## config.mk

```make
export PLATFORM = asap7
export DESIGN_NAME = fifo_access_arbiter_flat
export DESIGN_NICKNAME = d
export VERILOG_FILES = /design/src/rtl/fifo_access_arbiter_pkg.sv /design/src/rtl/fifo_access_arbiter_if.sv /design/src/rtl/fifo_access_arbiter_rr_arb2.sv /design/src/rtl/fifo_access_arbiter.sv /design/src/flat_wrapper.sv
export SDC_FILE = /design/constraint.sdc
export NUM_CORES = 1
export LEC_CHECK = 0
export ABC_AREA = 1
export BUFFER_PORTS_ARGS = -buffer_cell BUFx4_ASAP7_75t_R
export CORE_MARGIN = 2
export CORE_UTILIZATION = 30
export CORNER = BC
export CTS_BUF_LIST = BUFx8_ASAP7_75t_R
export DETAILED_ROUTE_END_ITERATION = 12
export HOLD_SLACK_MARGIN = 6.0
export PLACE_DENSITY_LB_ADDON = 0.08
export SETUP_SLACK_MARGIN = 30.0
export SLEW_MARGIN = 20
export SYNTH_ARGS = -nofsm -noshare
export SYNTH_HDL_FRONTEND = slang
export SYNTH_SLANG_ARGS = --single-unit
```

## constraint.sdc

```tcl
# times in ps, capacitances in fF
create_clock -name clk -period 450 [get_ports clk]
set_clock_uncertainty 20 [all_clocks]
set_input_delay 45 -clock clk [delete_from_list [all_inputs] [get_ports clk]]
set_output_delay 45 -clock clk [all_outputs]
set_load 5 [all_outputs]
```

## src/rtl/fifo_access_arbiter_pkg.sv

```systemverilog
`default_nettype none
// ---------------------------------------------------------------------------
// fifo_arb_pkg: shared width and FSM encoding for the status FIFO arbiter.
// Rev 1.0
// ---------------------------------------------------------------------------
package fifo_arb_pkg;

   localparam int DATA_W = 9;

   typedef enum logic [2:0] {
      ST_IDLE    = 3'd0,
      ST_WR      = 3'd1,
      ST_RD      = 3'd2,
      ST_RD_WAIT = 3'd3,
      ST_CLR_OV  = 3'd4
   } state_t;

endpackage
`default_nettype wire

```

## src/rtl/fifo_access_arbiter_if.sv

```systemverilog
`default_nettype none
// ---------------------------------------------------------------------------
// fifo_access_arbiter_if: requester handshakes plus the FIFO strobe/status bus.
// Rev 1.0
// ---------------------------------------------------------------------------
interface fifo_access_arbiter_if;
   import fifo_arb_pkg::*;

   logic              wr_req_a;
   logic              wr_req_b;
   logic [DATA_W-1:0] wr_data_a;
   logic [DATA_W-1:0] wr_data_b;
   logic              wr_ack_a;
   logic              wr_ack_b;
   logic              rd_req;
   logic [DATA_W-1:0] rd_data;
   logic              rd_valid;
   logic              fifo_full;
   logic              fifo_empty;
   logic              fifo_ov;
   logic [DATA_W-1:0] fifo_data_out;
   logic              fifo_read_n;
   logic              fifo_write_n;
   logic              fifo_clear_ov_n;
   logic [DATA_W-1:0] fifo_data_in;
   logic              ov_flag;

   // master: the arbiter itself; slave: requesters and FIFO around it
   modport master (
      input  wr_req_a, wr_req_b, wr_data_a, wr_data_b, rd_req,
      input  fifo_full, fifo_empty, fifo_ov, fifo_data_out,
      output wr_ack_a, wr_ack_b, rd_data, rd_valid,
      output fifo_read_n, fifo_write_n, fifo_clear_ov_n, fifo_data_in, ov_flag
   );

   modport slave (
      output wr_req_a, wr_req_b, wr_data_a, wr_data_b, rd_req,
      output fifo_full, fifo_empty, fifo_ov, fifo_data_out,
      input  wr_ack_a, wr_ack_b, rd_data, rd_valid,
      input  fifo_read_n, fifo_write_n, fifo_clear_ov_n, fifo_data_in, ov_flag
   );

endinterface
`default_nettype wire

```

## src/rtl/fifo_access_arbiter_rr_arb2.sv

```systemverilog
`default_nettype none
// ---------------------------------------------------------------------------
// rr_arb2: two-way round-robin arbiter; pointer moves past the granted port.
// Rev 1.0
// ---------------------------------------------------------------------------
module rr_arb2 (
   input  logic       clk,
   input  logic       rst_n,
   input  logic [1:0] req,
   input  logic       advance,
   output logic [1:0] grant
);

   logic ptr_q;
   logic ptr_d;

   // ptr_q = 0 favours port 0 (A) on a tie, 1 favours port 1 (B)
   always_comb begin
      grant = req;
      if (req == 2'b11) begin
         grant = ptr_q ? 2'b10 : 2'b01;
      end
      ptr_d = ptr_q;
      if (advance && (grant != 2'b00)) begin
         ptr_d = grant[0];
      end
   end

   always_ff @(posedge clk or negedge rst_n) begin
      if (!rst_n) begin
         ptr_q <= 1'b0;
      end else begin
         ptr_q <= ptr_d;
      end
   end

endmodule
`default_nettype wire

```

## src/rtl/fifo_access_arbiter.sv

```systemverilog
`default_nettype none
// ---------------------------------------------------------------------------
// fifo_access_arbiter: shares one status FIFO between writers A/B and a reader.
// Rev 1.0
// ---------------------------------------------------------------------------
module fifo_access_arbiter
   import fifo_arb_pkg::*;
#(
   parameter bit READ_PRIO = 1'b1
) (
   input  logic                  clk,
   input  logic                  rst_n,
   fifo_access_arbiter_if.master bus
);

   state_t            state_q;
   state_t            state_d;
   logic              win_b_q;
   logic              win_b_d;
   logic [DATA_W-1:0] data_in_q;
   logic [DATA_W-1:0] data_in_d;
   logic              ov_flag_q;
   logic              ov_flag_d;
   logic              rd_legal;
   logic              wr_legal;
   logic              advance;
   logic [1:0]        grant;

   rr_arb2 u_rr_arb2 (
      .clk     (clk),
      .rst_n   (rst_n),
      .req     ({bus.wr_req_b, bus.wr_req_a}),
      .advance (advance),
      .grant   (grant)
   );

   // Every operation returns to IDLE so FIFO flags are always sampled fresh.
   always_comb begin
      state_d   = state_q;
      win_b_d   = win_b_q;
      data_in_d = data_in_q;
      ov_flag_d = ov_flag_q;
      advance   = 1'b0;
      rd_legal  = bus.rd_req & ~bus.fifo_empty;
      wr_legal  = (bus.wr_req_a | bus.wr_req_b) & ~bus.fifo_full;
      unique case (state_q)
         ST_IDLE: begin
            if (bus.fifo_ov) begin
               state_d = ST_CLR_OV;
            end else if (rd_legal && (READ_PRIO || !wr_legal)) begin
               state_d = ST_RD;
            end else if (wr_legal) begin
               state_d   = ST_WR;
               advance   = 1'b1;
               win_b_d   = grant[1];
               data_in_d = grant[0] ? bus.wr_data_a : bus.wr_data_b;
            end
         end
         ST_WR:      state_d = ST_IDLE;
         ST_RD:      state_d = ST_RD_WAIT;
         ST_RD_WAIT: state_d = ST_IDLE;
         ST_CLR_OV: begin
            state_d   = ST_IDLE;
            ov_flag_d = 1'b1;
         end
         default:    state_d = ST_IDLE;
      endcase
   end

   always_ff @(posedge clk or negedge rst_n) begin
      if (!rst_n) begin
         state_q   <= ST_IDLE;
         win_b_q   <= 1'b0;
         data_in_q <= '0;
         ov_flag_q <= 1'b0;
      end else begin
         state_q   <= state_d;
         win_b_q   <= win_b_d;
         data_in_q <= data_in_d;
         ov_flag_q <= ov_flag_d;
      end
   end

   // Strobes decode registered state only, so reset releases them at once.
   assign bus.fifo_write_n    = (state_q != ST_WR);
   assign bus.fifo_read_n     = (state_q != ST_RD);
   assign bus.fifo_clear_ov_n = (state_q != ST_CLR_OV);
   assign bus.wr_ack_a        = (state_q == ST_WR) & ~win_b_q;
   assign bus.wr_ack_b        = (state_q == ST_WR) & win_b_q;
   assign bus.rd_valid        = (state_q == ST_RD_WAIT);
   assign bus.rd_data         = (state_q == ST_RD_WAIT) ? bus.fifo_data_out : '0;
   assign bus.fifo_data_in    = data_in_q;
   assign bus.ov_flag         = ov_flag_q;

endmodule
`default_nettype wire

```

## src/flat_wrapper.sv

```systemverilog
// flat-port wrapper written by rule: the top's interface ports become plain ports
module fifo_access_arbiter_flat import fifo_arb_pkg::*;
#(
   parameter bit READ_PRIO = 1'b1
)
  (clk, rst_n, bus_wr_req_a, bus_wr_req_b, bus_wr_data_a, bus_wr_data_b, bus_rd_req, bus_fifo_full, bus_fifo_empty, bus_fifo_ov, bus_fifo_data_out, bus_wr_ack_a, bus_wr_ack_b, bus_rd_data, bus_rd_valid, bus_fifo_read_n, bus_fifo_write_n, bus_fifo_clear_ov_n, bus_fifo_data_in, bus_ov_flag);
  fifo_access_arbiter_if bus_i ();
  input  logic clk;
  input  logic rst_n;
  input wire logic [$bits(bus_i.wr_req_a)-1:0] bus_wr_req_a;
  input wire logic [$bits(bus_i.wr_req_b)-1:0] bus_wr_req_b;
  input wire logic [$bits(bus_i.wr_data_a)-1:0] bus_wr_data_a;
  input wire logic [$bits(bus_i.wr_data_b)-1:0] bus_wr_data_b;
  input wire logic [$bits(bus_i.rd_req)-1:0] bus_rd_req;
  input wire logic [$bits(bus_i.fifo_full)-1:0] bus_fifo_full;
  input wire logic [$bits(bus_i.fifo_empty)-1:0] bus_fifo_empty;
  input wire logic [$bits(bus_i.fifo_ov)-1:0] bus_fifo_ov;
  input wire logic [$bits(bus_i.fifo_data_out)-1:0] bus_fifo_data_out;
  output wire logic [$bits(bus_i.wr_ack_a)-1:0] bus_wr_ack_a;
  output wire logic [$bits(bus_i.wr_ack_b)-1:0] bus_wr_ack_b;
  output wire logic [$bits(bus_i.rd_data)-1:0] bus_rd_data;
  output wire logic [$bits(bus_i.rd_valid)-1:0] bus_rd_valid;
  output wire logic [$bits(bus_i.fifo_read_n)-1:0] bus_fifo_read_n;
  output wire logic [$bits(bus_i.fifo_write_n)-1:0] bus_fifo_write_n;
  output wire logic [$bits(bus_i.fifo_clear_ov_n)-1:0] bus_fifo_clear_ov_n;
  output wire logic [$bits(bus_i.fifo_data_in)-1:0] bus_fifo_data_in;
  output wire logic [$bits(bus_i.ov_flag)-1:0] bus_ov_flag;
  assign bus_i.wr_req_a = bus_wr_req_a;
  assign bus_i.wr_req_b = bus_wr_req_b;
  assign bus_i.wr_data_a = bus_wr_data_a;
  assign bus_i.wr_data_b = bus_wr_data_b;
  assign bus_i.rd_req = bus_rd_req;
  assign bus_i.fifo_full = bus_fifo_full;
  assign bus_i.fifo_empty = bus_fifo_empty;
  assign bus_i.fifo_ov = bus_fifo_ov;
  assign bus_i.fifo_data_out = bus_fifo_data_out;
  assign bus_wr_ack_a = bus_i.wr_ack_a;
  assign bus_wr_ack_b = bus_i.wr_ack_b;
  assign bus_rd_data = bus_i.rd_data;
  assign bus_rd_valid = bus_i.rd_valid;
  assign bus_fifo_read_n = bus_i.fifo_read_n;
  assign bus_fifo_write_n = bus_i.fifo_write_n;
  assign bus_fifo_clear_ov_n = bus_i.fifo_clear_ov_n;
  assign bus_fifo_data_in = bus_i.fifo_data_in;
  assign bus_ov_flag = bus_i.ov_flag;
  fifo_access_arbiter #(.READ_PRIO(READ_PRIO)) u_core (.clk(clk), .rst_n(rst_n), .bus(bus_i));
endmodule
```

==> flow_summary.ini, run 1 <==
[outcome]
outcome = finished clean

[layout]
layout-drive-gt1-share_pct = 44.0
fin_util_pct = 48.5
fin_cells = 241
nFillCells = 282
n_antenna_cell = 0
areaGrowthSynthToFinish_pct = 51.7
final_net_count = 227
final_area_um2 = 23.2

[drt]
wirelength_um = 391
drt_iter0_drc = 27
vias = 1176
wl_per_cell_um = 1.62
wl_m2_um = 172
drc_errors = 0
dr.pass1.iters = 2
avgViaCountPerCell = 4.88
dr_wl_m4_um = 52
postRouteAntennaNets = 0
wl_m3_um = 142

[flow_run]
drv_cap = 0

[synthesis]
synth_area_per_cell_um2 = 0.127
synth_top_area_share_pct = 37.2
syn-cell-area_um2 = 15.3
netlist_instances = 120
ys_warn_count = 1
yosysUniqueCellTypes = 20
ys_ff_latch = 15
seq_area_frac_synth_pct = 37.2
yosys.area.top_type = DFFASRHQNx1
synth_area_leaders = DFFASRHQNx1 37%, OAI21x1 24%, INVx1 7.4%

[timing]
hold_viol = 0
rsz0062_at_grt = no
max_freq_ghz = 4.17
period_needed_ps = 240
tightestPinTransition_ps = 143
post-route-period-util_pct = 53.3
setup_viol = 0
drv_slew = 0
slew-limit-headroom_pct = 55.2
setup_tns_ps = 0

[cts]
cts.sinks = 15
cts_root_buf = BUFx8
clkTransAtPathRegs_ps = 10
clk_latency_ps = 33
clock_path_buffers = 2
htree_levels = 1
post_cts_resized = 0
hold_buffers = 1
numCtsBuffers = 3
cts_tree = built
post-cts-setup-buffers = 0

[place]
dp_hpwl_um = 345
io_buffer_count = 59
placed_area_um2 = 22.5
dp.cells = 236
gp_congestion = 0.542

[power_and_ir_drop]
peakVddDrop_mv = 2.48
combPwrFrac_pct = 59.3
p_int_w = 0.000195
leakage_nw = 12.4
power.switching_w = 0.000154
power_frac_clock_pct = 14.0
power.share.sequential_pct = 26.7
p_sw_share_pct = 44.2
power_per_cell_area_nw_per_um2 = 15100

[die]
core_area_um2 = 47.7
die_h_um = 11.1
die_area_um2 = 124
start_util_pct = 32.0
io_pins = 60
die_x_um = 11.1
rows = 25

[worst_setup_path]
start_kind = flip-flop
cp.required_ps = 385
critPathCaptureType = output port
crit_fanout = 10
critPathKind = reg -> out
arrival_ps = 175

[grt]
globalRoute.totalOverflow = 0
grt_first_pass_wirelength_um = 630
grt_max_degree = 21
grt_util_all_layers_pct = 4.06
first_global_vias = 1212

[hold_path]
hp-class = in -> async
cell type report:
| cell class | instances | area (um^2) | area share [%] |
|---|---|---|---|
| clock buffers | 3 | 0.525 | 2.27 |
| tie cells | 15 | 0.656 | 2.83 |
| multi-input cells | 67 | 7.30 | 31.5 |
| flip-flops and latches | 15 | 5.69 | 24.6 |
| repair buffers | 60 | 6.09 | 26.3 |
| inverters | 30 | 1.37 | 5.92 |
| well taps | 50 | 1.46 | 6.30 |
| clock inverters | 1 | 0.0583 | 0.252 |
layout by cell type (no fill, tap or decap), drive strengths merged, types with 2 or more instances in the layout:
cell,count
INV,31
TIEHI,15
NOR2,3
AND2,10
AND3,3
OAI21,32
NAND2,13
BUF,63
DFFASRHQN,15
AOI21,2
power by group through the flow:
stage                      Clock, W  Sequential [W]  Combinational [W]
after floorplan                   0       0.0000933           0.000155
after global placement            0       0.0000942           0.000209
after detailed placement          0       0.0000946           0.000211
after CTS                 0.0000500       0.0000935           0.000211
after global routing      0.0000515       0.0000947           0.000219
final                     0.0000489       0.0000933           0.000207
metrics by stage:
step | setup slack, ps | power (W) | hold WS [ps]
after CTS | 210 | 0.000355 | 6.23
final | 210 | 0.000349 | 4.96
after global routing | 204 | 0.000365 | 6.03
after floorplan | 256 | 0.000248 | 8.10
after global placement | 243 | 0.000304 | 17.1
after detailed placement | 241 | 0.000305 | 17.1
cells in the mapped netlist:
library cell	n
OAI21x1	32
INVx1	26
DFFASRHQNx1	15
NAND2x1	11
AND2x2	10
INVx2	4
AND3x1	3
BUFx2	3
AOI21x1	2
BUFx6f	2
NAND2x2	2
NOR2x1	2
AO21x1	1
BUFx12f	1
BUFx3	1
NAND3x2	1
NOR2x2	1
OR2x4	1
OR3x4	1
TIEHIx1	1
per-layer routing:
layer | share of wire (%) | global-route usage (%)
M2 | 44 | 9.40
M3 | 36 | 6.33
M4 | 13 | 2.56
M5 | 6.1 | 1.80
M6 | 0 | 0
M7 | 0 | 0
critical path, stage by stage (launching register included):
cell,delay [ps]
DFFASRHQNx1,48
INVx1,15
AND3x1,36
AND2x2,19
BUFx4,21
sequential cells by signal, indices dropped and copies added, names as in the netlist:
name	flops
u_core.u_rr_arb2.ptr_q	1
u_core.win_b_q	1
u_core.state_q	3
u_core.bus.ov_flag	1
u_core.bus.fifo_data_in	9
worst paths after layout:
check	from	to	slack (ps)	depth (start not counted)
min reg2reg	u_core.bus.ov_flag	u_core.bus.ov_flag	18	1
min in group clk	bus_fifo_ov	u_core.state_q[2]	10	2
max in group asynchronous	rst_n	u_core.state_q[0]	392	2
max	u_core.state_q[1]	bus_rd_data[5]	210	4
min	rst_n	u_core.bus.fifo_data_in[0]	5	2
max reg2reg	u_core.u_rr_arb2.ptr_q	u_core.bus.fifo_data_in[1]	263	4
logic make-up after synthesis:
group	count (synthesis)	synth area share, %
flops	15	37.2
buf+inv	37	14.6
other cells	1	0.287
compound gates	35	26.6
simple gates	32	21.3
Note: power is estimated with default switching activity, not from simulation.
==> inputs of run 2 (changes only) <==
Clock period 450 ps to 210 ps, I/O delays scaled along.
==> flow_summary.ini, run 2 (synthesis results as in run 1) <==
[cts]
numCtsBuffers = 3
clkTransAtPathRegs_ps = 10
clock_path_buffers = 2
htree_levels = 1
clk_latency_ps = 33
cts.sinks = 15
cts_root_buf = BUFx8
cts_tree = built

[drt]
drc_errors = 0
avgViaCountPerCell = 4.80
dr.pass1.iters = 4
postRouteAntennaNets = 0
drt_iter0_drc = 11
wl_per_cell_um = 1.51
vias = 1387
wirelength_um = 437

[power_and_ir_drop]
power.switching_w = 0.000376
peakVddDrop_mv = 6.79
power_per_cell_area_nw_per_um2 = 31400
power_frac_clock_pct = 11.6
power.share.sequential_pct = 22.1
power_w = 0.000886
p_int_w = 0.000509
combPwrFrac_pct = 66.2
p_sw_share_pct = 42.5
leakage_nw = 17.5

[layout]
fin_util_pct = 59.1
final_common_cell = BUFx4
final_net_count = 275
largest_reg_flops = 9
areaGrowthSynthToFinish_pct = 84.8
layout_common_cells = 46 x BUFx4, 34 x BUFx2, 32 x OAI21x1
n_antenna_cell = 0
layout-drive-gt1-share_pct = 56.9

[die]
core_area_um2 = 47.7
start_util_pct = 32.0
die_x_um = 11.1
rows = 25
die_area_um2 = 124
io_pins = 60
die_h_um = 11.1

[worst_setup_path]
start_kind = flip-flop
crit_fanout = 5
critPathCaptureType = output port
crit_family = flip-flops
crit_path_top_delay_cell = DFFASRHQNx1
worstPathCellList = INVx2, AND3x4, AND2x2, BUFx6f
critPathKind = reg -> out
path_buf_inv = 2
critPathMaxStageDelay_ps = 46
cp.required_ps = 169
rrSetupSlack_ps = 29
arrival_ps = 148

[grt]
grt_util_all_layers_pct = 4.50
globalRoute.totalOverflow = 0
grt_max_degree = 17
first_global_vias = 1407
grt_first_pass_wirelength_um = 718

[timing]
period_needed_ps = 189
rsz0062_at_grt = yes
slew-limit-headroom_pct = 84.0
post-route-period-util_pct = 89.9
hold_viol = 0
setup_tns_ps = 0
drv_slew = 0
setup_viol = 0
fin_hold_ws_ps = 7.01
max_freq_ghz = 5.29
tightestPinTransition_ps = 51.1

[place]
gp_congestion = 0.532
dp_hpwl_um = 339
io_buffer_count = 59

[outcome]
outcome = finished clean

[hold_path]
hp-class = in -> reg

[flow_run]
drv_cap = 0
run 2: metal layers:
layer  routed length [um]  share of wire, %  vias up  GRT usage (%)
M1                      -                 -      586              -
M4                     51                12       21           2.46
M7                      0                 0        -              0
M3                    183                42       81           7.81
M6                      0                 0        0              0
M5                     22               5.0        0           1.70
M2                    180                41      699           10.1
run 2: worst paths after layout:
kind                                    start                         end  cells after the start
min in group asynchronous               rst_n  u_core.bus.fifo_data_in[4]                      4
max reg2reg                 u_core.state_q[1]  u_core.bus.fifo_data_in[0]                      7
max                         u_core.state_q[1]              bus_rd_data[8]                      4
min reg2reg                u_core.bus.ov_flag          u_core.bus.ov_flag                      1
min                          bus_wr_data_b[7]  u_core.bus.fifo_data_in[7]                      6
max in group asynchronous               rst_n          u_core.bus.ov_flag                      4
run 2: area by class of cell:
cell class / count / area [um^2]
sequential: 15 / 5.69
clock buffer: 3 / 0.525
inverter: 30 / 1.40
tie: 15 / 0.656
timing repair buffer: 106 / 10.4
multi-input combinational: 69 / 8.00
tap: 50 / 1.46
clock inverter: 1 / 0.0437
fill: 276 / 19.5
run 2: power by group through the flow:
| stage | Combinational, W | Clock, W | Sequential [W] |
|---|---|---|---|
| 3_5_place_dp | 0.000453 | 0 | 0.000203 |
| 2_1_floorplan | 0.000332 | 0 | 0.000200 |
| 4_1_cts | 0.000560 | 0.000104 | 0.000196 |
| 3_3_place_gp | 0.000450 | 0 | 0.000202 |
| 6_report | 0.000586 | 0.000103 | 0.000196 |
| 5_1_grt | 0.000614 | 0.000107 | 0.000199 |
run 2: worst reg2reg max path, stage by stage, from the launching register on:
cell and delay (ps):
DFFASRHQNx1 46, BUFx3 19, NAND2x2 8, BUFx3 15, NOR2x2 15, NAND2x2 24, OAI21x1 14, OAI21x1 7
run 2: per-stage QoR:
step,instance area [um^2],worst slack (ps),cells
after detailed placement,22.6,30.5,237
final,28.2,21.1,289
after global placement,22.6,33.7,237
after CTS,27.5,21.6,283
after floorplan,15.9,40.2,134
after global routing,28.2,17.5,289
run 2: timing repair:
item / CTS / global route
setup buffers: 7 / 4
cloned: 1 / 2
pin swaps: 6 / 10
gates resized for setup: 35 / 4
hold endpoints to repair: 26 / 0
endpoints found under the setup margin: 15 / 26
hold buffers: 34 / 0
